This run uses the ASAP7 PDK with modified .lib files. The gates' delay, capacitance and power values were changed, so the results differ from those of the original ASAP7. The other PDK files (.lef, .gds, wire RC) are unchanged.

File: config.mk
export PLATFORM = asap7
export DESIGN_NAME = fifo_rd_ctrl
export DESIGN_NICKNAME = d
export VERILOG_FILES = /design/src/rtl/fifo_rd_ctrl.sv
export SDC_FILE = /design/constraint.sdc
export NUM_CORES = 1
export LEC_CHECK = 0
export ABC_CLOCK_PERIOD_IN_PS = 220
export BC_NLDM_LIB_FILES = /design/modified/asap7sc7p5t_AO_RVT_FF_nldm_211120.lib /design/modified/asap7sc7p5t_INVBUF_RVT_FF_nldm_220122.lib /design/modified/asap7sc7p5t_OA_RVT_FF_nldm_211120.lib /design/modified/asap7sc7p5t_SIMPLE_RVT_FF_nldm_211120.lib /design/modified/asap7sc7p5t_SEQ_RVT_FF_nldm_220123.lib
export BUFFER_PORTS_ARGS = -buffer_cell BUFx4_ASAP7_75t_R
export CAP_MARGIN = 15
export CORE_ASPECT_RATIO = 1.2
export CORE_MARGIN = 3
export CORE_UTILIZATION = 55
export CORNER = BC
export CTS_BUF_LIST = BUFx4_ASAP7_75t_R
export CTS_CLUSTER_DIAMETER = 8
export DETAILED_ROUTE_END_ITERATION = 8
export GPL_ROUTABILITY_DRIVEN = 0
export PLACE_DENSITY = 0.84
export SYNTH_ARGS = -nofsm -noshare
export SYNTH_HDL_FRONTEND = slang
export SYNTH_SLANG_ARGS = --single-unit
File: constraint.sdc
# times in ps, capacitances in fF
create_clock -name rd_clk -period 220 [get_ports rd_clk]
set_input_delay 22 -clock rd_clk [delete_from_list [all_inputs] [get_ports rd_clk]]
set_output_delay 22 -clock rd_clk [all_outputs]
set_load 1 [all_outputs]
File: src/rtl/fifo_rd_ctrl.sv
// fifo_rd_ctrl: read-domain controller of the asynchronous FIFO.
// Owns the read pointer and synchronizes the write pointer into rd_clk.
// Derives EMPTY and the fill level from the two pointers.
// Issues reads to the synchronous-read memory and presents a first-word-fall-through
// stream through a 2-entry output buffer.
// Optional feature: define FIFO_RD_ALMOST_EMPTY_EN to build the almost_empty output.
//
// Output buffer occupancy FSM:
//   state   | meaning
//   B_EMPTY | buffer holds no word, dout_valid low
//   B_ONE   | one word buffered, held in the head entry
//   B_TWO   | two words buffered, head entry plus tail entry

module fifo_rd_ctrl #(
    parameter int DEPTH     = 8,
    parameter int WIDTH     = 8,
    parameter int AE_THRESH = 2,
    localparam int PB       = $clog2(DEPTH)
) (
    input  logic             rd_clk,
    input  logic             rd_rst_n,
    input  logic [PB:0]      wr_ptr_gray_async,
    output logic [PB:0]      rd_ptr_gray,
    output logic             mem_rd_en,
    output logic [PB-1:0]    mem_rd_addr,
    input  logic [WIDTH-1:0] mem_rd_data,
    output logic [WIDTH-1:0] dout,
    output logic             dout_valid,
    input  logic             dout_ready,
    output logic             EMPTY,
    output logic [PB:0]      rd_level
`ifdef FIFO_RD_ALMOST_EMPTY_EN
    ,
    output logic             almost_empty
`endif
);

    typedef enum logic [1:0] {
        B_EMPTY = 2'd0,
        B_ONE   = 2'd1,
        B_TWO   = 2'd2
    } buf_state_e;

    logic [PB:0]      wr_sync1_q;
    logic [PB:0]      wr_sync2_q;
    logic [PB:0]      wr_sync_bin;
    logic [PB:0]      rd_ptr_q;
    logic [PB:0]      rd_ptr_d;
    logic [PB:0]      rd_gray_q;
    logic             pend_q;
    buf_state_e       state_q;
    buf_state_e       state_d;
    logic [WIDTH-1:0] buf0_q;
    logic [WIDTH-1:0] buf0_d;
    logic [WIDTH-1:0] buf1_q;
    logic [WIDTH-1:0] buf1_d;
    logic [1:0]       buf_cnt;
    logic [1:0]       occ_next;
    logic             pop;
    logic             empty_w;
    logic             rd_en_w;
    logic [PB:0]      level_w;

    // Two-flop synchronizer bringing the Gray write pointer into rd_clk.
    always_ff @(posedge rd_clk or negedge rd_rst_n) begin
        if (!rd_rst_n) begin
            wr_sync1_q <= '0;
            wr_sync2_q <= '0;
        end else begin
            wr_sync1_q <= wr_ptr_gray_async;
            wr_sync2_q <= wr_sync1_q;
        end
    end

    // Gray to binary: each binary bit is the XOR of all Gray bits at or above it.
    always_comb begin
        wr_sync_bin = '0;
        for (int i = 0; i <= PB; i++) begin
            wr_sync_bin[i] = ^(wr_sync2_q >> i);
        end
    end

    // Pointer comparison, buffer bookkeeping and read issue decision.
    always_comb begin
        empty_w  = (wr_sync_bin == rd_ptr_q);
        level_w  = wr_sync_bin - rd_ptr_q;
        buf_cnt  = state_q;
        pop      = (state_q != B_EMPTY) && dout_ready;
        // pop only happens with at least one word buffered, so this cannot underflow
        occ_next = buf_cnt + {1'b0, pend_q} - {1'b0, pop};
        rd_en_w  = !empty_w && (occ_next <= 2'd1);
        rd_ptr_d = rd_ptr_q + {{PB{1'b0}}, rd_en_w};
    end

    // Occupancy transitions and buffer data movement; the head entry is always dout.
    always_comb begin
        state_d = state_q;
        buf0_d  = buf0_q;
        buf1_d  = buf1_q;
        case (state_q)
            B_EMPTY: begin
                if (pend_q) begin
                    buf0_d  = mem_rd_data;
                    state_d = B_ONE;
                end
            end
            B_ONE: begin
                if (pend_q && pop) begin
                    buf0_d = mem_rd_data;
                end else if (pend_q) begin
                    buf1_d  = mem_rd_data;
                    state_d = B_TWO;
                end else if (pop) begin
                    state_d = B_EMPTY;
                end
            end
            B_TWO: begin
                if (pop) begin
                    buf0_d = buf1_q;
                    if (pend_q) begin
                        buf1_d = mem_rd_data;
                    end else begin
                        state_d = B_ONE;
                    end
                end
            end
            default: begin
                state_d = B_EMPTY;
            end
        endcase
    end

    // Read pointer, registered Gray copy, in-flight flag and output buffer.
    always_ff @(posedge rd_clk or negedge rd_rst_n) begin
        if (!rd_rst_n) begin
            rd_ptr_q  <= '0;
            rd_gray_q <= '0;
            pend_q    <= 1'b0;
            state_q   <= B_EMPTY;
            buf0_q    <= '0;
            buf1_q    <= '0;
        end else begin
            rd_ptr_q  <= rd_ptr_d;
            // Gray is built from the next pointer so the register toggles one bit per increment.
            rd_gray_q <= rd_ptr_d ^ (rd_ptr_d >> 1);
            pend_q    <= rd_en_w;
            state_q   <= state_d;
            buf0_q    <= buf0_d;
            buf1_q    <= buf1_d;
        end
    end

    // Output drive.
    always_comb begin
        rd_ptr_gray = rd_gray_q;
        mem_rd_en   = rd_en_w;
        mem_rd_addr = rd_ptr_q[PB-1:0];
        dout        = buf0_q;
        dout_valid  = (state_q != B_EMPTY);
        EMPTY       = empty_w;
        rd_level    = level_w;
    end

`ifdef FIFO_RD_ALMOST_EMPTY_EN
    logic [PB+1:0] ae_total;

    // Words still to be delivered: unread memory words plus buffered words.
    always_comb begin
        ae_total     = {1'b0, level_w} + {{PB{1'b0}}, buf_cnt};
        almost_empty = (ae_total <= (PB+2)'(AE_THRESH));
    end
`else
    // The threshold only matters when the almost-empty output is built in.
    logic unused_ae_thresh;
    assign unused_ae_thresh = ^AE_THRESH;
`endif

endmodule

File: asap7_excerpts/config.mk
# Excerpt of asap7/config.mk
# The design's config.mk overrides what is set with ?=.
export DONT_USE_CELLS          = *x1p*_ASAP7* *xp*_ASAP7*
export DONT_USE_CELLS          += SDF* ICG*
export IO_PLACER_H             ?= M4
export IO_PLACER_V             ?= M5
export PLACE_DENSITY ?= 0.60
export MIN_ROUTING_LAYER       ?= M2
export MIN_CLK_ROUTING_LAYER   ?= M4
export MAX_ROUTING_LAYER       ?= M7
File: asap7_excerpts/tech.lef
# Excerpt of asap7/lef/asap7_tech_1x_201209.lef
LAYER M1
  TYPE ROUTING ;
  DIRECTION VERTICAL ;
  PITCH 0.036 ;
  WIDTH 0.018 ;
END M1
LAYER M2
  TYPE ROUTING ;
  DIRECTION HORIZONTAL ;
  WIDTH 0.018 ;
  PITCH 0.045 0.036 ;
END M2
LAYER M3
  TYPE ROUTING ;
  DIRECTION VERTICAL ;
  PITCH 0.036 ;
  WIDTH 0.018 ;
END M3
LAYER M4
  TYPE ROUTING ;
  DIRECTION HORIZONTAL ;
  PITCH 0.048 ;
  WIDTH 0.024 ;
END M4
LAYER M5
  TYPE ROUTING ;
  DIRECTION VERTICAL ;
  PITCH 0.048 ;
  WIDTH 0.024 ;
END M5
LAYER M6
  TYPE ROUTING ;
  DIRECTION HORIZONTAL ;
  PITCH 0.064 ;
  WIDTH 0.032 ;
END M6
LAYER M7
  TYPE ROUTING ;
  DIRECTION VERTICAL ;
  PITCH 0.064 ;
  WIDTH 0.032 ;
  TYPE ROUTING ;
  DIRECTION VERTICAL ;
END M7
# Excerpt of asap7/lef/asap7sc7p5t_28_R_1x_220121a.lef
SITE asap7sc7p5t
  CLASS CORE ;
  SIZE 0.054 BY 0.270 ;
END asap7sc7p5t
File: asap7_excerpts/setRC.tcl
# Excerpt of asap7/setRC.tcl
# Resistance in kohm and capacitance in fF, per um of wire. Final timing uses extracted values instead.
set_layer_rc -layer M2 -resistance 4.62311E-02 -capacitance 1.84542E-01
set_layer_rc -layer M3 -resistance 3.63251E-02 -capacitance 1.53955E-01
set_layer_rc -layer M4 -resistance 2.03083E-02 -capacitance 1.89434E-01
set_layer_rc -layer M5 -resistance 1.93005E-02 -capacitance 1.71593E-01
set_layer_rc -layer M6 -resistance 1.18619E-02 -capacitance 1.76146E-01
set_layer_rc -layer M7 -resistance 1.25311E-02 -capacitance 1.47030E-01
set_wire_rc -signal -resistance 3.23151E-02 -capacitance 1.73323E-01
set_wire_rc -clock -resistance 5.13971E-02 -capacitance 1.44549E-01
File: asap7_excerpts/modified/cells.lib
/* modified .lib (not the original values) */
/* An excerpt, not the whole library; the values are the modified ones that the flow read. It holds,
   for a selection of cell families, the type with the most instances after synthesis of run 1. Some
   cells of the worst setup path after layout of run 1 are included. Delay tables are given for some
   arcs of that path, cut to the rows and columns near its slews and loads. Where several tables fit
   an arc's edges, the slowest sets its delay; tables that set no delay on this path are left out.
   The other tables are samples, cut to their first index points. Units and nominal conditions, the
   same in each file, are given once. Other cells, attributes and tables are omitted. */
/* /design/modified/asap7sc7p5t_AO_RVT_FF_nldm_211120.lib (modified) */
library (asap7sc7p5t_AO_RVT_FF_nldm_211120) {
  delay_model : table_lookup;
  capacitive_load_unit (1,ff);
  leakage_power_unit : "1pW";
  time_unit : "1ps";
  voltage_unit : "1V";
  nom_voltage : 0.77;
  lu_table_template (delay_template_7x7_x1) {
    variable_1 : input_net_transition;
    variable_2 : total_output_net_capacitance;
  }
  cell (AO21x1_ASAP7_75t_R) {
    area : 0.08748;
    leakage_power () {
      value : 69.7128;
    }
    pin (Y) {
      direction : output;
      function : "(A1 * A2) + (B)";
      max_capacitance : 46.08;
      timing () {
        related_pin : "A1";
        timing_sense : positive_unate;
        timing_type : combinational;
        cell_rise (delay_template_7x7_x1) {
          index_1 ("5, 10");
          index_2 ("0.72, 1.44, 2.88");
          values ( \
            "8.12163, 9.6199, 12.3035", \
            "8.69992, 10.2006, 12.8807" \
          );
        }
      }
    }
    pin (A1) {
      direction : input;
      capacitance : 0.837011;
    }
    pin (A2) {
      direction : input;
      capacitance : 0.856134;
    }
    pin (B) {
      direction : input;
      capacitance : 0.856525;
    }
  }
}
/* /design/modified/asap7sc7p5t_INVBUF_RVT_FF_nldm_220122.lib (modified) */
library (asap7sc7p5t_INVBUF_RVT_FF_nldm_211120) {
  lu_table_template (delay_template_7x7_x1) {
    variable_1 : input_net_transition;
    variable_2 : total_output_net_capacitance;
  }
  cell (BUFx3_ASAP7_75t_R) {
    area : 0.08748;
    leakage_power () {
      value : 123.942;
    }
    pin (Y) {
      direction : output;
      function : "A";
      max_capacitance : 92.16;
    }
    pin (A) {
      direction : input;
      capacitance : 0.742059;
    }
  }
  cell (BUFx6f_ASAP7_75t_R) {
    area : 0.1458;
    pin (Y) {
      direction : output;
      function : "A";
      max_capacitance : 184.32;
      timing () {
        related_pin : "A";
        timing_sense : positive_unate;
        timing_type : combinational;
        cell_fall (delay_template_7x7_x1) {
          index_1 ("5, 10");
          index_2 ("2.88, 5.76");
          values ( \
            "9.79616, 11.1661", \
            "11.2267, 12.5866" \
          );
        }
      }
    }
    pin (A) {
      direction : input;
      capacitance : 1.42648;
    }
  }
  cell (INVx1_ASAP7_75t_R) {
    area : 0.04374;
    leakage_power () {
      value : 16.9604;
    }
    pin (Y) {
      direction : output;
      function : "!A";
      max_capacitance : 46.08;
      timing () {
        related_pin : "A";
        timing_sense : negative_unate;
        timing_type : combinational;
        cell_rise (delay_template_7x7_x1) {
          index_1 ("5, 10, 20");
          index_2 ("0.72, 1.44");
          values ( \
            "3.86104, 5.32916", \
            "4.9598, 6.57931", \
            "6.51475, 8.66595" \
          );
        }
      }
    }
    pin (A) {
      direction : input;
      capacitance : 0.923017;
    }
  }
}
/* /design/modified/asap7sc7p5t_OA_RVT_FF_nldm_211120.lib (modified) */
library (asap7sc7p5t_OA_RVT_FF_nldm_211120) {
  lu_table_template (delay_template_7x7_x1) {
    variable_1 : input_net_transition;
    variable_2 : total_output_net_capacitance;
  }
  cell (OAI21x1_ASAP7_75t_R) {
    area : 0.11664;
    leakage_power () {
      value : 88.8274;
    }
    pin (Y) {
      direction : output;
      function : "(!A1 * !A2) + (!B)";
      max_capacitance : 46.08;
      timing () {
        related_pin : "A1";
        timing_sense : negative_unate;
        timing_type : combinational;
        cell_rise (delay_template_7x7_x1) {
          index_1 ("5, 10, 20");
          index_2 ("0.72, 1.44");
          values ( \
            "5.71808, 7.15503", \
            "6.84714, 8.26155", \
            "8.73142, 10.4809" \
          );
        }
      }
    }
    pin (A1) {
      direction : input;
      capacitance : 1.84642;
    }
    pin (A2) {
      direction : input;
      capacitance : 1.60759;
    }
    pin (B) {
      direction : input;
      capacitance : 2.05455;
    }
  }
}
/* /design/modified/asap7sc7p5t_SIMPLE_RVT_FF_nldm_211120.lib (modified) */
library (asap7sc7p5t_SIMPLE_RVT_FF_nldm_250407) {
  lu_table_template (delay_template_7x7) {
    variable_1 : input_net_transition;
    variable_2 : total_output_net_capacitance;
  }
  power_lut_template (power_template_7x7) {
    variable_1 : input_transition_time;
    variable_2 : total_output_net_capacitance;
  }
  cell (AND2x2_ASAP7_75t_R) {
    area : 0.08748;
    cell_leakage_power : 49.3503;
    leakage_power () {
      value : 49.3503;
    }
    pin (Y) {
      direction : output;
      function : "(A * B)";
      max_capacitance : 92.16;
    }
    pin (A) {
      direction : input;
      capacitance : 0.706909;
    }
    pin (B) {
      direction : input;
      capacitance : 0.721264;
    }
  }
  cell (AND2x4_ASAP7_75t_R) {
    area : 0.1458;
    pin (Y) {
      direction : output;
      function : "(A * B)";
      max_capacitance : 184.32;
      timing () {
        related_pin : "B";
        timing_sense : positive_unate;
        timing_type : combinational;
        cell_fall (delay_template_7x7) {
          index_1 ("5, 10");
          index_2 ("2.88, 5.76");
          values ( \
            "10.3255, 12.0356", \
            "11.5955, 13.3028" \
          );
        }
      }
    }
    pin (A) {
      direction : input;
      capacitance : 1.41036;
    }
    pin (B) {
      direction : input;
      capacitance : 1.35912;
    }
  }
  cell (FAx1_ASAP7_75t_R) {
    area : 0.20412;
    cell_leakage_power : 104.71;
    leakage_power () {
      value : 104.71;
    }
    pin (CON) {
      direction : output;
      function : "(!A * !B) + (!A * !CI) + (!B * !CI)";
      max_capacitance : 46.08;
      timing () {
        related_pin : "CI";
        timing_sense : negative_unate;
        timing_type : combinational;
        when : "(!A * B)";
        cell_rise (delay_template_7x7) {
          index_1 ("5, 10, 20");
          index_2 ("0.72, 1.44");
          values ( \
            "10.1061, 13.0177", \
            "11.1752, 14.1056", \
            "13.4864, 16.4038" \
          );
        }
      }
    }
    pin (SN) {
      direction : output;
      function : "(A * B * !CI) + (A * !B * CI) + (!A * B * CI) + (!A * !B * !CI)";
      max_capacitance : 46.08;
    }
    pin (A) {
      direction : input;
      capacitance : 2.32934;
    }
    pin (B) {
      direction : input;
      capacitance : 2.55586;
    }
    pin (CI) {
      direction : input;
      capacitance : 1.88247;
    }
  }
  cell (NAND2x1_ASAP7_75t_R) {
    area : 0.08748;
    cell_leakage_power : 70.8321;
    leakage_power () {
      value : 70.8321;
    }
    pin (Y) {
      direction : output;
      function : "(!A) + (!B)";
      max_capacitance : 46.08;
      timing () {
        related_pin : "A";
        timing_sense : negative_unate;
        timing_type : combinational;
        cell_rise (delay_template_7x7) {
          index_1 ("5, 10");
          index_2 ("0.72, 1.44");
          values ( \
            "5.9713, 7.51304", \
            "7.23336, 8.78431" \
          );
        }
      }
      internal_power () {
        related_pin : "B";
        rise_power (power_template_7x7) {
          index_1 ("5, 10");
          index_2 ("0.72, 1.44, 2.88");
          values ( \
            "0.243452, 0.266172, 0.28696", \
            "0.222043, 0.241755, 0.264682" \
          );
        }
      }
    }
    pin (A) {
      direction : input;
      capacitance : 1.46741;
    }
    pin (B) {
      direction : input;
      capacitance : 1.46955;
    }
  }
  cell (NOR2x1_ASAP7_75t_R) {
    area : 0.08748;
    cell_leakage_power : 37.6158;
    leakage_power () {
      value : 37.6158;
    }
    pin (Y) {
      direction : output;
      function : "(!A * !B)";
      max_capacitance : 46.08;
      timing () {
        related_pin : "A";
        timing_sense : negative_unate;
        timing_type : combinational;
        cell_rise (delay_template_7x7) {
          index_1 ("5, 10");
          index_2 ("0.72, 1.44, 2.88");
          values ( \
            "4.39324, 5.61638, 8.0087", \
            "5.18236, 6.44454, 8.84883" \
          );
        }
      }
    }
    pin (A) {
      direction : input;
      capacitance : 1.61237;
    }
    pin (B) {
      direction : input;
      capacitance : 1.6342;
    }
  }
  cell (OR4x1_ASAP7_75t_R) {
    area : 0.10206;
    cell_leakage_power : 46.4373;
    leakage_power () {
      value : 46.4373;
    }
    pin (Y) {
      direction : output;
      function : "(A) + (B) + (C) + (D)";
      max_capacitance : 46.08;
      timing () {
        related_pin : "A";
        timing_sense : positive_unate;
        timing_type : combinational;
        cell_rise (delay_template_7x7) {
          index_1 ("5, 10, 20");
          index_2 ("0.72, 1.44");
          values ( \
            "6.7463, 8.13923", \
            "7.71023, 9.10483", \
            "9.03897, 10.4614" \
          );
        }
      }
    }
    pin (A) {
      direction : input;
      capacitance : 0.637222;
    }
    pin (B) {
      direction : input;
      capacitance : 0.595236;
    }
    pin (C) {
      direction : input;
      capacitance : 0.593964;
    }
    pin (D) {
      direction : input;
      capacitance : 0.61153;
    }
  }
  cell (TIEHIx1_ASAP7_75t_R) {
    area : 0.04374;
    cell_leakage_power : 0.795658;
    leakage_power () {
      value : 0.795658;
    }
    pin (H) {
      direction : output;
      function : "1";
    }
  }
  cell (XNOR2x1_ASAP7_75t_R) {
    area : 0.17496;
    cell_leakage_power : 153.365;
    leakage_power () {
      value : 153.365;
    }
    pin (Y) {
      direction : output;
      function : "(A * B) + (!A * !B)";
      max_capacitance : 46.08;
      internal_power () {
        related_pin : "B";
        rise_power (power_template_7x7) {
          index_1 ("5, 10");
          index_2 ("0.72, 1.44, 2.88");
          values ( \
            "0.705863, 0.708863, 0.711878", \
            "0.697097, 0.701276, 0.705199" \
          );
        }
      }
    }
    pin (A) {
      direction : input;
      capacitance : 1.95022;
    }
    pin (B) {
      direction : input;
      capacitance : 1.97112;
    }
  }
  cell (XNOR2x2_ASAP7_75t_R) {
    area : 0.16038;
    pin (Y) {
      direction : output;
      function : "(A * B) + (!A * !B)";
      max_capacitance : 92.16;
      timing () {
        related_pin : "A";
        timing_sense : negative_unate;
        timing_type : combinational;
        when : "!B";
        cell_fall (delay_template_7x7) {
          index_1 ("5, 10, 20");
          index_2 ("1.44, 2.88");
          values ( \
            "22.4409, 24.8129", \
            "23.7779, 26.1484", \
            "25.9747, 28.3349" \
          );
        }
      }
    }
    pin (A) {
      direction : input;
      capacitance : 1.2554;
    }
    pin (B) {
      direction : input;
      capacitance : 1.17663;
    }
  }
  cell (XOR2x2_ASAP7_75t_R) {
    area : 0.16038;
    pin (Y) {
      direction : output;
      function : "(A * !B) + (!A * B)";
      max_capacitance : 92.16;
      timing () {
        related_pin : "A";
        timing_sense : non_unate;
        timing_type : combinational;
        cell_rise (delay_template_7x7) {
          index_1 ("5, 10, 20");
          index_2 ("1.44, 2.88");
          values ( \
            "21.5932, 24.0099", \
            "22.9649, 25.3854", \
            "25.3503, 27.7729" \
          );
        }
      }
    }
    pin (A) {
      direction : input;
      capacitance : 1.15516;
    }
    pin (B) {
      direction : input;
      capacitance : 1.25482;
    }
  }
}
/* /design/modified/asap7sc7p5t_SEQ_RVT_FF_nldm_220123.lib (modified) */
library (asap7sc7p5t_SEQ_RVT_FF_nldm_220123) {
  lu_table_template (delay_template_7x7) {
    variable_1 : input_net_transition;
    variable_2 : total_output_net_capacitance;
  }
  power_lut_template (passive_power_template_7x1) {
    variable_1 : input_transition_time;
  }
  cell (DFFASRHQNx1_ASAP7_75t_R) {
    area : 0.37908;
    leakage_power () {
      value : 205.925;
    }
    pin (QN) {
      direction : output;
      function : "IQN";
      max_capacitance : 46.08;
      timing () {
        related_pin : "CLK";
        timing_sense : non_unate;
        timing_type : rising_edge;
        cell_fall (delay_template_7x7) {
          index_1 ("10, 20");
          index_2 ("1.44, 2.88, 5.76");
          values ( \
            "24.3472, 28.0108, 33.5964", \
            "25.9689, 29.6375, 35.2234" \
          );
        }
      }
    }
    pin (CLK) {
      direction : input;
      capacitance : 0.664161;
      internal_power () {
        when : "(!D * !RESETN * !SETN * !QN)";
        rise_power (passive_power_template_7x1) {
          index_1 ("5, 10");
          values ( \
            "0.44154, 0.435151" \
          );
        }
      }
    }
    pin (D) {
      direction : input;
      capacitance : 0.822926;
    }
    pin (RESETN) {
      direction : input;
      capacitance : 1.05984;
    }
    pin (SETN) {
      direction : input;
      capacitance : 1.53709;
    }
    ff (IQN,IQNN) {
      clear : "!SETN";
      clocked_on : "CLK";
      next_state : "!D";
      preset : "!RESETN";
    }
  }
}
# results with the modified .lib
* Word-level counts from Yosys, hierarchy flattened
Index checks and enable logic that the tools add are counted. W data, S select, Z words.
Storage, ports and cells: bits in read-only memories 0, input port bits 15, latch bits 0, output and inout bits 22, memories 0, register bits after elaboration 35, bits in writable memories 0
Operators by class: bitwise logic cells 1, equality and inequality tests 9, div/mod/pow operators 0, shifts and indexed selects 0, magnitude comparators 1, add/sub/neg operators 4, $mul 0, reduce and logical (&&, ||, !) cells 15, mux-type cells 15
Operators with widths (count):
- $mux W8 | 6
- $pmux W8 S3 | 1
- $pmux W8 S2 | 1
- $reduce_xor A4 Y1 | 4
- $mux W2 | 6
- $ne A2 B2 Y1 const B | 5
- $pmux W2 S3 | 1
- $reduce_and A5 Y1 | 1
- $add A4 B1 Y4 | 1
- $eq A4 B4 Y1 | 1
- $reduce_and A4 Y1 | 1
- $reduce_bool A2 Y1 | 2
- $sub A4 B4 Y4 | 1
- $xor A4 B3 Y4 | 1
- $logic_and A1 B1 Y1 | 3
- $ne A3 B3 Y1 const B | 1
- $reduce_and A3 Y1 | 1
- $reduce_bool A3 Y1 | 1
- $add A2 B1 Y2 | 1
- $eq A2 B1 Y1 const B | 1
- $eq A2 B2 Y1 const B | 1
- $le A2 B1 Y1 const B | 1
- $logic_not A2 Y1 | 1
- $sub A2 B1 Y2 | 1
- $logic_not A1 Y1 | 1

* Logic depth before layout (Yosys ltp)
Gate-level depths: netlist of run 1.
depth in word-level cells 7, gate-level depth with buffers 8, depth with buffers taken out 7

* Worst setup path before layout of run 1
OpenSTA, ideal clock, no wires.
path kind register -> output, start register wr_sync2_q[3], end output port rd_level[2], buffers on the path 0, stages on the path, launching flop included 8, arrival 182.1 ps, slack 15.9 ps, required time 198.0 ps, cell sequence DFFASRHQNx1 -> XOR2x2 -> XOR2x2 -> XNOR2x2 -> AND2x2 -> FAx1 -> XNOR2x2 -> XNOR2x2
On the way: longest elaborated chain between the ends 2
RTL lines:
- start, declared | RTL line 45 | logic [PB:0] wr_sync2_q;
- start signal, assigned | RTL line 71 | wr_sync2_q <= wr_sync1_q;
- $reduce_xor A4 Y1 | RTL line 79 | wr_sync_bin[i] = ^(wr_sync2_q >> i);
- $sub A4 B4 Y4 * | RTL line 86 | level_w = wr_sync_bin - rd_ptr_q;
- end, declared | RTL line 31 | output logic [PB:0] rd_level
Mark *: on every way between the ends. The rest lies on a longest branch, timed or not.

* Worst setup path in the final report of run 1
Same ends and word-level chain as after synthesis.

* The excerpt's cells in the synthesized netlist of run 1
Instances and area:
- DFFASRHQNx1 | count 34, area 12.889 um2
- INVx1 | count 24, area 1.050 um2
- NAND2x1 | count 22, area 1.925 um2
- OAI21x1 | count 11, area 1.283 um2
- AO21x1 | count 10, area 0.875 um2
- NOR2x1 | count 10, area 0.875 um2
- XNOR2x1 | count 8, area 1.400 um2
- BUFx3 | count 6, area 0.525 um2
- XNOR2x2 | count 5, area 0.802 um2
- XOR2x2 | count 4, area 0.642 um2
- AND2x2 | count 4, area 0.350 um2
- BUFx6f | count 3, area 0.437 um2
- OR4x1 | count 3, area 0.306 um2
- FAx1 | count 1, area 0.204 um2
- TIEHIx1 | count 1, area 0.044 um2
- other types (15) | count 35, area 4.010 um2
- total | count 181, area 27.615 um2

* Worst setup path after layout of run 1, arc by arc
Extracted parasitics: loads include the wires, and delays are computed at the effective capacitance, not at the whole load.
Start of the path: path kind register -> output, clock arrival at the launching flip-flop 34.3 ps
Arc by arc:
- DFFASRHQNx1 | arc CLK to QN, edge in and out rise to fall, input wire delay 0.0 ps, input transition 14.7 ps, output load 1.98 fF, cell delay 26.4 ps, output arrival 60.7 ps
- XOR2x2 | arc A to Y, edge in and out fall to rise, input wire delay 0.1 ps, input transition 13.1 ps, output load 1.93 fF, cell delay 24.5 ps, output arrival 85.3 ps
- XOR2x2 | arc A to Y, edge in and out rise to rise, input wire delay 0.1 ps, input transition 9.7 ps, output load 2.37 fF, cell delay 24.4 ps, output arrival 109.8 ps
- XNOR2x2 | arc A to Y, edge in and out rise to fall, input wire delay 0.2 ps, input transition 10.9 ps, output load 1.83 fF, cell delay 24.5 ps, output arrival 134.5 ps
- AND2x4 | arc B to Y, edge in and out fall to fall, input wire delay 0.2 ps, input transition 9.2 ps, output load 2.19 fF, cell delay 10.9 ps, output arrival 145.6 ps
- FAx1 | arc CI to CON, edge in and out fall to rise, input wire delay 0.2 ps, input transition 5.2 ps, output load 1.32 fF, cell delay 12.5 ps, output arrival 158.4 ps
- XNOR2x2 | arc A to Y, edge in and out rise to rise, input wire delay 0.1 ps, input transition 24.6 ps, output load 1.28 fF, cell delay 22.4 ps, output arrival 180.8 ps
- XNOR2x2 | arc A to Y, edge in and out rise to fall, input wire delay 0.1 ps, input transition 8.0 ps, output load 1.53 fF, cell delay 23.4 ps, output arrival 204.2 ps
- BUFx6f | arc A to Y, edge in and out fall to fall, input wire delay 0.1 ps, input transition 8.1 ps, output load 1.28 fF, cell delay 9.9 ps, output arrival 214.3 ps
At the end point: arrival 214.5 ps, required time 198.0 ps, slack -16.5 ps

# results with the modified .lib
==> flow_metrics.tcl, run 1 <==
set metrics [dict create \
    final_min_period_over_clock_period_pct 107 \
    fill_cells 221 \
    critPathMaxStageDelay_ps 26 \
    worstReg2RegStart "wr_sync2_q[1]$_DFF_PN0_" \
    grt_max_degree 35 \
    tritoncts_buffer_count 5 \
    ys.warnings.count 1 \
    antenna_violating_nets_post_route 0 \
    mappedNetlistArea_um2 27.6 \
    largest_family_of_logic_cells_by_synthesized_area "compound AO/OA/AOI/OAI gates" \
    design_area_final_um2 34.7 \
    die_area_um2 172 \
    worstRegToRegCells 6 \
    clock-root-buffer "BUFx4_ASAP7_75t_R" \
    core_ar_um2 46.8 \
    number_of_library_cell_types_mapped_by_synthesis 30 \
    drt_first_iter_violations 71 \
    gr-total-overflow 0 \
    clock_insertion_delay_at_the_later_pin_of_the_skew_report_ps 35 \
    buffer_ports.inserted 36 \
    postRouteWirelength_um 496 \
    hold_ws_ps -0.286 \
    place.detailed.instances 292 \
    crit_buf_inv 1 \
    synth-seq-cells 34 \
    synth_simple_gate_area_share_pct 15.5 \
    finalSetupViolCount 1 \
    timing_worst_setup_path_type "flop to output pin" \
    timing.critical_path.max_delay_family "XOR/XNOR gates" \
    synth_compound_gate_area_share_pct 16.6 \
    ff_latch_area_um2 12.9 \
    multi_input_comb_area_um2 12.3 \
    status "finished, violations left" \
    number_of_nets_in_the_layout 270 \
    crit_path_frequent_cell "XNOR2x2_ASAP7_75t_R" \
    instances_no_fill 309 \
    critical_path_arrival_ps 215 \
    fmax_mhz 4230 \
    fin_ws_ps -16.5 \
    post_route_cells_drive_above_1_share_pct 33.3 \
    flow.area_growth_from_synthesis_pct 25.8 \
    antenna_cells_inserted 0 \
    cts_max_level 2 \
    post-route-min-period_ps 236 \
    placedInstanceArea_um2 33.2 \
    worstHoldPathType "primary input to asynchronous set/reset pin" \
    max_cap_violations 0 \
    clk_pin_slew_worst_paths_ps 15 \
    detail_route.drc_violations 0 \
    regToRegSetupSlack_ps 61 \
    clock_sinks 34 \
    power.ir.vdd_worst_uv 8900 \
    grt_setup_unrepaired "yes" \
    cp-start-kind "flop" \
    worst-slew-pin-transition_ps 103 \
    timing.critical_path.cells "XOR2x2 > XOR2x2 > XNOR2x2 > AND2x4 > FAx1 > XNOR2x2 > XNOR2x2 > BUFx6f" \
    horizontal_die_dimension_um 12.5 \
    synthesis.area_per_instance_um2 0.153 \
    synth.yosys.seq_area_share_pct 46.7 \
    place_ws_ps 11.3 \
    std_cell_rows 27 \
    critPathMaxFanout 2 \
    grt_pass1_vias 1671 \
    leakagePower_uw 0.0162 \
    postLayoutCoreUtil_pct 74.1 \
    worst_r2r_endpoint "rd_ptr_q[0]$_DFF_PN0_" \
    maxSlewViolCount 0 \
    end_kind "output pin" \
    synth_top_area_share_pct 46.7 \
    crit_required_ps 198 \
    post_drt_wl_per_cell_um 1.61 \
    synthesized_area_fraction_occupied_by_xor_and_xnor_cells_pct 10.9 \
    synth_area_leaders "DFFASRHQNx1_ASAP7_75t_R 47%, NAND2x1_ASAP7_75t_R 7.0%, XNOR2x1_ASAP7_75t_R 5.1%, OAI21x1_ASAP7_75t_R 4.6%, INVx1_ASAP7_75t_R 3.8%" \
    post_route_skew_ps 1.83 \
    vias 1704 \
    via_per_inst 5.51 \
    ctsLongestPathBuffers 2 \
    critical_path.slowest_cell "DFFASRHQNx1_ASAP7_75t_R" \
    start_util_pct 58.9 \
    grt_first_pass_wirelength_um 809 \
    synth_cells 181 \
    violations "hold timing, setup timing" \
    synthAdderAreaFrac_pct 1.21 \
    cts_tree "built" \
    report.final.hold_viol_count 1 \
    top_level_ports 37 \
    die_boundary_height_um 13.8 \
    powerDensity_mw_per_mm2 49200 \
    grt_util_all_layers_pct 3.68 \
    drt_pre_antenna_iters 2 \
    hpwlAfterDp_um 389 \
    synthDominantAreaCellType "DFFASRHQNx1_ASAP7_75t_R" \
    slew_headroom_pct 67.8 \
]
## worst reg2reg max path: stages (launching register included)
cell and delay (ps):
DFFASRHQNx1_ASAP7_75t_R 27, BUFx3_ASAP7_75t_R 16, XNOR2x1_ASAP7_75t_R 21, XNOR2x1_ASAP7_75t_R 19, OR4x1_ASAP7_75t_R 25, AND3x2_ASAP7_75t_R 27
XNOR2x1_ASAP7_75t_R 16
## synth_stat cells
master / count
AND4x1_ASAP7_75t_R: 1
OR3x1_ASAP7_75t_R: 1
MAJx2_ASAP7_75t_R: 1
XNOR2x1_ASAP7_75t_R: 8
AO31x2_ASAP7_75t_R: 3
FAx1_ASAP7_75t_R: 1
AO22x1_ASAP7_75t_R: 1
AND3x2_ASAP7_75t_R: 1
BUFx6f_ASAP7_75t_R: 3
OAI21x1_ASAP7_75t_R: 11
XOR2x2_ASAP7_75t_R: 4
XNOR2x2_ASAP7_75t_R: 5
OR4x1_ASAP7_75t_R: 3
AND2x2_ASAP7_75t_R: 4
OA211x2_ASAP7_75t_R: 1
BUFx2_ASAP7_75t_R: 6
TIEHIx1_ASAP7_75t_R: 1
NOR3x1_ASAP7_75t_R: 1
NOR2x1_ASAP7_75t_R: 10
BUFx3_ASAP7_75t_R: 6
INVx1_ASAP7_75t_R: 24
OR5x1_ASAP7_75t_R: 1
AO32x1_ASAP7_75t_R: 2
OA21x2_ASAP7_75t_R: 10
XOR2x1_ASAP7_75t_R: 1
AOI21x1_ASAP7_75t_R: 2
DFFASRHQNx1_ASAP7_75t_R: 34
AO21x1_ASAP7_75t_R: 10
AND3x1_ASAP7_75t_R: 3
NAND2x1_ASAP7_75t_R: 22
## state kept, by name, indices dropped and copies added, names as in the netlist
name / cells
dout: 8
buf_cnt: 2
wr_sync2_q: 4
rd_ptr_q: 3
wr_sync1_q: 4
buf1_q: 8
rd_ptr_gray: 4
pend_q: 1
## worst max path at each step
stage,startpoint,end,slack (ps),cells after the start
5_1_grt,wr_sync2_q[3]$_DFF_PN0_,rd_level[2],-21,8
3_5_place_dp,wr_sync2_q[3]$_DFF_PN0_,rd_level[2],11,8
2_1_floorplan,wr_sync2_q[3]$_DFF_PN0_,rd_level[2],16,7
6_report,wr_sync2_q[3]$_DFF_PN0_,rd_level[2],-16,8
4_1_cts,wr_sync2_q[3]$_DFF_PN0_,rd_level[2],-19,8
3_3_place_gp,wr_sync2_q[3]$_DFF_PN0_,rd_level[2],13,8
## what timing repair did
| item | 4_1_cts | 5_1_grt |
|---|---|---|
| gates resized for setup | 3 | 1 |
| pin swaps | 6 | 3 |
| hold buffers | 4 | 0 |
| setup buffers | 2 | 3 |
| endpoints found under the setup margin | 1 | 2 |
| hold endpoints to repair | 4 | 0 |
## area by class of cell
type                    instances  share of cell area [%]
tie cells                      34                    4.28
well taps                      54                    4.53
clock inverters                 2                   0.294
multi-input cells             107                    35.4
flip-flops and latches         34                    37.1
clock buffers                   6                    1.76
inverters                      24                    3.02
repair buffers                 48                    13.6
## cells by family after synthesis
kind of cell | after synthesis
buffers and inverters | 39
other | 1
AO/OA/AOI/OAI | 40
AND/OR/NAND/NOR | 47
adder cells (fa/ha/maj) | 2
flip-flops | 34
XOR/XNOR | 18
## stage by stage
stage / setup TNS [ps] / power [uW]
after CTS: -18.5 / 1710
final: -16.5 / 1710
after floorplan: 0 / 1320
after global routing: -21.3 / 1770
after global placement: 0 / 1520
after detailed placement: 0 / 1530
## metal layers
layer  global-route usage [%]  routed length (um)
M2                       6.38                 138
M7                          0                   0
M4                       2.81                  78
M5                       1.01                  17
M6                          0                   0
M3                       7.74                 263
## cell usage in the layout (no fill, tap or decap), types with 2 or more instances in the layout
cell and n:
BUFx4_ASAP7_75t_R 41, DFFASRHQNx1_ASAP7_75t_R 34, TIEHIx1_ASAP7_75t_R 34, INVx1_ASAP7_75t_R 25, NAND2x1_ASAP7_75t_R 22, OAI21x1_ASAP7_75t_R 11
OA21x2_ASAP7_75t_R 10, NOR2x1_ASAP7_75t_R 10, AO21x1_ASAP7_75t_R 10, XNOR2x1_ASAP7_75t_R 8, BUFx3_ASAP7_75t_R 8, XNOR2x2_ASAP7_75t_R 5
XOR2x2_ASAP7_75t_R 4, BUFx2_ASAP7_75t_R 4, OR4x1_ASAP7_75t_R 3, AO31x2_ASAP7_75t_R 3, AND3x1_ASAP7_75t_R 3, AND2x2_ASAP7_75t_R 3
AOI21x1_ASAP7_75t_R 2, AO32x1_ASAP7_75t_R 2
## report_power, final
group | switching, uW | leakage [uW] | total (uW) | internal, uW
Sequential | 149 | 0.00438 | 633 | 484
Combinational | 398 | 0.0113 | 910 | 512
Clock | 92.5 | 0.000459 | 166 | 73.3
(Power assumes the default switching activity.)
==> run 2, diff against run 1 <==
- ABC_AREA: unset -> 1
# results with the modified .lib
==> run 2 against run 1 <==
Compared with the run above:
- the flow now finishes without violations
- clock skew up 0.65 ps
- register-to-register slack got worse by 4 ps
- core utilization shrank 0.89 points
- clock power barely moved
- largest cell class unchanged
- non-clock buffer count fell by 7
- final cell count down 0.32%
- critical endpoint is now rd_level[3]
- fmax up 12%
- worst setup slack better by 25 ps
- count of clock-buffer cells in the layout is 1 higher
- routed wire length up 0.60%
==> flow_metrics.tcl, run 2 <==
set metrics [dict create \
    post_route_skew_ps 2.48 \
    critPathMaxFanout 6 \
    sequentialPowerShare_pct 35.0 \
    ctsLongestPathBuffers 2 \
    comb_pwr_share_pct 55.6 \
    clock-root-buffer "BUFx4_ASAP7_75t_R" \
    post_route_cells_drive_above_1_share_pct 29.9 \
    flow.area_growth_from_synthesis_pct 25.6 \
    die_area_um2 169 \
    async_reset_ff_share_pct 100 \
    grt_max_degree 35 \
    status "finished, final reports clean" \
    synth.most_common_cell "DFFASRHQNx1_ASAP7_75t_R" \
    post-route-min-period_ps 211 \
    largest_family_of_logic_cells_by_synthesized_area "simple AND/OR/NAND/NOR gates" \
    netSwitchingFraction_pct 39.2 \
    route.m3.wl_um 257 \
    grt_pass1_vias 1699 \
    worstHoldPathType "primary input to flop" \
    fmax_mhz 4730 \
    core_ar_um2 46.1 \
    setup-tns-final_ps 0 \
    leakagePower_uw 0.0150 \
    synth_cells 183 \
    buffer_ports.inserted 36 \
    clk_pin_slew_worst_paths_ps 15 \
    ys.warnings.count 1 \
    clock_insertion_delay_at_the_later_pin_of_the_skew_report_ps 35 \
    cp-start-kind "flop" \
    mostFrequentLayoutCells "43 x BUFx4_ASAP7_75t_R, 34 x DFFASRHQNx1_ASAP7_75t_R, 34 x TIEHIx1_ASAP7_75t_R" \
    std_cell_rows 27 \
    antenna_violating_nets_post_route 0 \
    synth_compound_gate_area_share_pct 16.6 \
    p_clk_share_pct 9.4 \
    maxSlewViolCount 0 \
    hold_buffers 4 \
    synth_simple_gate_area_share_pct 20.1 \
    detail_route.drc_violations 0 \
    synth_area_leaders "DFFASRHQNx1_ASAP7_75t_R 48%, NOR2x1_ASAP7_75t_R 9.1%, AO21x1_ASAP7_75t_R 6.5%, NAND2x1_ASAP7_75t_R 6.2%, INVx1_ASAP7_75t_R 3.6%" \
    critPathMaxStageDelay_ps 35 \
    mappedNetlistArea_um2 26.9 \
    m2Wirelength_um 153 \
    timing.critical_path.cells "XOR2x2 > XOR2x2 > NOR3x1 > AO21x1 > XNOR2x2 > BUFx4" \
    drt_pre_antenna_iters 4 \
    synth_commonest_cells "34 x DFFASRHQNx1_ASAP7_75t_R, 28 x NOR2x1_ASAP7_75t_R, 22 x INVx1_ASAP7_75t_R, 20 x AO21x1_ASAP7_75t_R, 19 x NAND2x1_ASAP7_75t_R" \
    synth.yosys.seq_area_share_pct 48.0 \
    drt_first_iter_violations 23 \
    vias 1685 \
    grt_first_pass_wirelength_um 807 \
    synthDominantAreaCellType "DFFASRHQNx1_ASAP7_75t_R" \
    post_drt_wl_per_cell_um 1.62 \
    powerDensity_mw_per_mm2 53300 \
    via_per_inst 5.47 \
    worst-slew-pin-transition_ps 110 \
    number_of_library_cell_types_mapped_by_synthesis 25 \
    start_util_pct 58.3 \
    synth_top_area_share_pct 48.0 \
    timing_worst_setup_path_type "flop to output pin" \
    gr-total-overflow 0 \
    die_boundary_height_um 13.7 \
    antenna_cells_inserted 0 \
    tritoncts_buffer_count 5 \
    crit_path_frequent_cell "XOR2x2_ASAP7_75t_R" \
    end_kind "output pin" \
    synthAdderAreaFrac_pct 1.25 \
    ys_dominant_reg_cell "DFFASRHQNx1_ASAP7_75t_R" \
    synthesis.area_per_instance_um2 0.147 \
    route.m4.wl_um 58 \
    hpwlAfterDp_um 404 \
    cts_tree "built" \
    crit_required_ps 198 \
    final_min_period_over_clock_period_pct 96.1 \
    postCtsSetupRepairBufs 0 \
    layout.cells.most_common "BUFx4_ASAP7_75t_R" \
    report.final.hold_viol_count 0 \
    fill_cells 255 \
    cts_max_level 2 \
    top_level_ports 37 \
    grt_setup_unrepaired "no" \
    power_switching_uw 704 \
    cts_repair_resizes 0 \
    horizontal_die_dimension_um 12.4 \
    postRouteWirelength_um 499 \
    power.ir.vdd_worst_uv 9450 \
    clock_sinks 34 \
    postLayoutCoreUtil_pct 73.3 \
    internal_power_uw 1090 \
    synth-seq-cells 34 \
    synthesized_area_fraction_occupied_by_xor_and_xnor_cells_pct 6.08 \
    finalSetupViolCount 0 \
    grt_util_all_layers_pct 3.79 \
    number_of_nets_in_the_layout 270 \
    max_cap_violations 0 \
    slew_headroom_pct 65.5 \
    critical_path.slowest_cell "XOR2x2_ASAP7_75t_R" \
    critical_path_arrival_ps 189 \
]
==> run 2: cell types whose count changed in the layout (fill, tap and decap cells not counted), sizes merged, moves of 2 or more <==
cell	before	now
AO21	10	21
XNOR2	13	4
NAND2	22	19
NOR3	1	3
OA21	10	8
NOR2	10	28
AO32	2	0
AOI21	2	8
BUF	54	48
AND3	4	2
OAI21	11	2
==> run 2: cells by family after synthesis <==
kind of cell / count (synthesis)
and+or+nand+nor: 59
AOI/OAI and AO/OA: 42
buffers and inverters: 35
DFF: 34
xor gates and xnor gates: 10
adders and majority gates: 2
other: 1
==> run 2: area by class of cell <==
cell class / instances / area, um2 / share of cell area [%]
flip-flops and latches: 34 / 12.9 / 38.2
multi-input cells: 113 / 11.8 / 35.0
repair buffers: 41 / 4.11 / 12.2
well taps: 54 / 1.57 / 4.67
tie cells: 34 / 1.49 / 4.41
inverters: 25 / 1.14 / 3.37
clock buffers: 7 / 0.714 / 2.12
==> run 2: power by group through the flow <==
stage	registers [uW]	clock network [uW]	logic [uW]
floorplan	589	0	830
global placement	634	0	984
detailed placement	636	0	1010
CTS	629	171	1010
global route	635	177	1050
finish	629	168	999
==> run 2: metal layers <==
metal | GRT usage (%) | part of all wire, % | vias to the layer above
M1 | - | - | 669
M5 | 1.55 | 6.0 | 0
M6 | 0 | 0 | 0
M4 | 2.76 | 12 | 27
M3 | 7.88 | 52 | 71
M2 | 6.34 | 31 | 918
M7 | 0 | 0 | -
==> run 2: critical path: cells and delay by family, from the launching register on <==
kind / cells / cell delay (ps)
xor gates and xnor gates: 3 / 85
DFF: 1 / 30
buffers and inverters: 1 / 14
and+or+nand+nor: 1 / 12
AOI/OAI and AO/OA: 1 / 12
==> run 2: path summary, 6_finish.rpt <==
| kind | depth (start not counted) | slack, ps | from | end |
|---|---|---|---|---|
| min in group asynchronous | 1 | 4 | rd_rst_n | dout[1]$_DFFE_PN0P_ |
| min reg2reg | 1 | 19 | wr_sync1_q[3]$_DFF_PN0_ | wr_sync2_q[3]$_DFF_PN0_ |
| max reg2reg | 6 | 57 | wr_sync2_q[3]$_DFF_PN0_ | rd_ptr_gray[1]$_DFF_PN0_ |
| max in group asynchronous | 1 | 200 | rd_rst_n | wr_sync1_q[0]$_DFF_PN0_ |
| min | 2 | 3 | mem_rd_data[5] | buf1_q[5]$_DFFE_PN0P_ |
| max | 6 | 9 | wr_sync2_q[3]$_DFF_PN0_ | rd_level[3] |
==> run 2: metrics by stage <==
step	std cells	setup slack, ps	total power (uW)	area (um2)	hold slack, ps
4_1_cts	308	8.01	1810	33.7	2.40
3_5_place_dp	297	45.6	1640	32.7	19.6
5_1_grt	308	3.43	1860	33.7	1.18
3_3_place_gp	296	47.0	1620	32.6	19.3
6_report	308	8.61	1800	33.7	2.86
2_1_floorplan	216	63.7	1420	28.3	12.2
==> run 3, diff against run 2 <==
- GPL_TIMING_DRIVEN: unset -> 0
# results with the modified .lib
==> run 3 against run 2 <==
Compared with the run above:
- die area unchanged
- non-clock buffer count grew 8
- fmax decreased by 0.21%
- highest routed layer unchanged
- total power grew 2.0%
==> flow_metrics.tcl, run 3 (synthesis results as in run 2) <==
set metrics [dict create \
    critical_path_arrival_ps 190 \
    grt_pass1_vias 1636 \
    maxSlewViolCount 0 \
    post_route_cells_drive_above_1_share_pct 32.1 \
    clock_sinks 34 \
    worst-slew-pin-transition_ps 79.4 \
    crit_path_frequent_cell "XOR2x2_ASAP7_75t_R" \
    setup-tns-final_ps 0 \
    cp-start-kind "flop" \
    timing.critical_path.cells "XOR2x2 > XOR2x2 > NOR3x1 > AO21x1 > XNOR2x2 > BUFx4" \
    instances_no_fill 316 \
    report.final.hold_viol_count 0 \
    power.ir.vdd_worst_uv 9500 \
    internal_power_uw 1120 \
    leakagePower_uw 0.0155 \
    power_switching_uw 711 \
    post-route-min-period_ps 212 \
    ctsLongestPathBuffers 2 \
    top_level_ports 37 \
    finalSetupViolCount 0 \
    grt_setup_unrepaired "no" \
    post_route_skew_ps 2.06 \
    timing.critical_path.max_delay_family "XOR/XNOR gates" \
    die_boundary_height_um 13.7 \
    p_clk_share_pct 9.2 \
    grt_util_all_layers_pct 3.71 \
    vias 1722 \
    clock_insertion_delay_at_the_later_pin_of_the_skew_report_ps 35 \
    layout.cells.most_common "BUFx4_ASAP7_75t_R" \
    number_of_nets_in_the_layout 278 \
    critPathMaxStageDelay_ps 35 \
    postCtsSetupRepairBufs 0 \
    hpwlAfterDp_um 405 \
    postRouteWirelength_um 495 \
    die_area_um2 169 \
    placedInstanceArea_um2 33.4 \
    final_min_period_over_clock_period_pct 96.3 \
    fmax_mhz 4720 \
    mostFrequentLayoutCells "42 x BUFx4_ASAP7_75t_R, 34 x DFFASRHQNx1_ASAP7_75t_R, 34 x TIEHIx1_ASAP7_75t_R" \
    drt_pre_antenna_iters 3 \
    timing_worst_setup_path_type "flop to output pin" \
    worstHoldPathType "primary input to asynchronous set/reset pin" \
    horizontal_die_dimension_um 12.4 \
    detail_route.drc_violations 0 \
    buffer_ports.inserted 35 \
    critical_path.slowest_cell "XOR2x2_ASAP7_75t_R" \
    route.m3.wl_um 250 \
    crit_required_ps 198 \
    place.detailed.instances 305 \
    max_cap_violations 0 \
    end_kind "output pin" \
    crit_buf_inv 1 \
    status "finished, final reports clean" \
    design_area_final_um2 34.5 \
    cts_tree "built" \
    grt_max_degree 35 \
    route.m4.wl_um 66 \
    fill_cells 243 \
    antenna_violating_nets_post_route 0 \
    m2Wirelength_um 149 \
    critPathMaxFanout 6 \
    cts_repair_resizes 0 \
    tritoncts_buffer_count 5 \
    gr-total-overflow 0 \
    netSwitchingFraction_pct 38.8 \
    comb_pwr_share_pct 58.6 \
    sequentialPowerShare_pct 32.2 \
    clk_pin_slew_worst_paths_ps 15 \
    flow.area_growth_from_synthesis_pct 28.3 \
    std_cell_rows 27 \
    core_ar_um2 46.1 \
    slew_headroom_pct 75.2 \
    start_util_pct 58.3 \
    clock-root-buffer "BUFx4_ASAP7_75t_R" \
    grt_first_pass_wirelength_um 798 \
    cts_max_level 2 \
    powerDensity_mw_per_mm2 53200 \
    post_drt_wl_per_cell_um 1.57 \
    regToRegSetupSlack_ps 57 \
    antenna_cells_inserted 0 \
    via_per_inst 5.45 \
    drt_first_iter_violations 53 \
]
## run 3: cell types whose count changed in the layout (fill, tap and decap cells not counted), sizes merged
cell  previous run  this run
BUF             48        56
## run 3: what timing repair did
action                                 4_1_cts  5_1_grt
setup endpoints to repair                    0        0
endpoints found under the hold margin        4        0
hold buffers                                 4        0
## run 3: power by group through the flow
| stage | Sequential (uW) | Clock (uW) | Combinational [uW] |
|---|---|---|---|
| 3_3_place_gp | 596 | 0 | 1080 |
| 2_1_floorplan | 589 | 0 | 830 |
| 4_1_cts | 590 | 171 | 1090 |
| 5_1_grt | 595 | 178 | 1120 |
| 3_5_place_dp | 597 | 0 | 1090 |
| 6_report | 589 | 169 | 1070 |
## run 3: worst paths after layout
path / start / to / cells past startpoint
worst max-delay path: wr_sync2_q[3]$_DFF_PN0_ / rd_level[3] / 6
worst max register to register: wr_sync2_q[3]$_DFF_PN0_ / rd_ptr_gray[1]$_DFF_PN0_ / 6
min in group rd_clk: wr_ptr_gray_async[0] / wr_sync1_q[0]$_DFF_PN0_ / 2
worst min register to register: wr_sync1_q[0]$_DFF_PN0_ / wr_sync2_q[0]$_DFF_PN0_ / 1
worst min-delay path: rd_rst_n / dout[0]$_DFFE_PN0P_ / 1
max in group asynchronous: rd_rst_n / dout[2]$_DFFE_PN0P_ / 1
## run 3: layout make-up
cell class | instances | area, um2 | share of cell area (%)
clock buffer | 7 | 0.714 | 2.07
tap | 54 | 1.57 | 4.57
inverter | 25 | 1.14 | 3.30
buffer | 10 | 0.962 | 2.79
tie | 34 | 1.49 | 4.32
multi-input combinational | 113 | 11.8 | 34.3
timing repair buffer | 39 | 3.86 | 11.2
sequential | 34 | 12.9 | 37.4
## run 3: through the flow
stage,setup WS (ps),power [uW],utilization (%),hold WS [ps]
2_1_floorplan,63.7,1420,-,12.2
3_3_place_gp,45.7,1670,72.6,19.2
3_5_place_dp,45.2,1680,72.6,19.4
4_1_cts,7.59,1850,74.8,2.42
5_1_grt,2.87,1900,74.8,1.43
6_report,8.17,1830,74.8,1.99
## run 3: routing by layer
metal / global-route usage [%] / vias to the layer above / part of all wire, %
M7: 0 / - / 0
M6: 0 / 0 / 0
M5: 1.48 / 0 / 5.9
M4: 2.67 / 27 / 13
M3: 7.62 / 89 / 51
M2: 6.36 / 921 / 30
M1: - / 685 / -
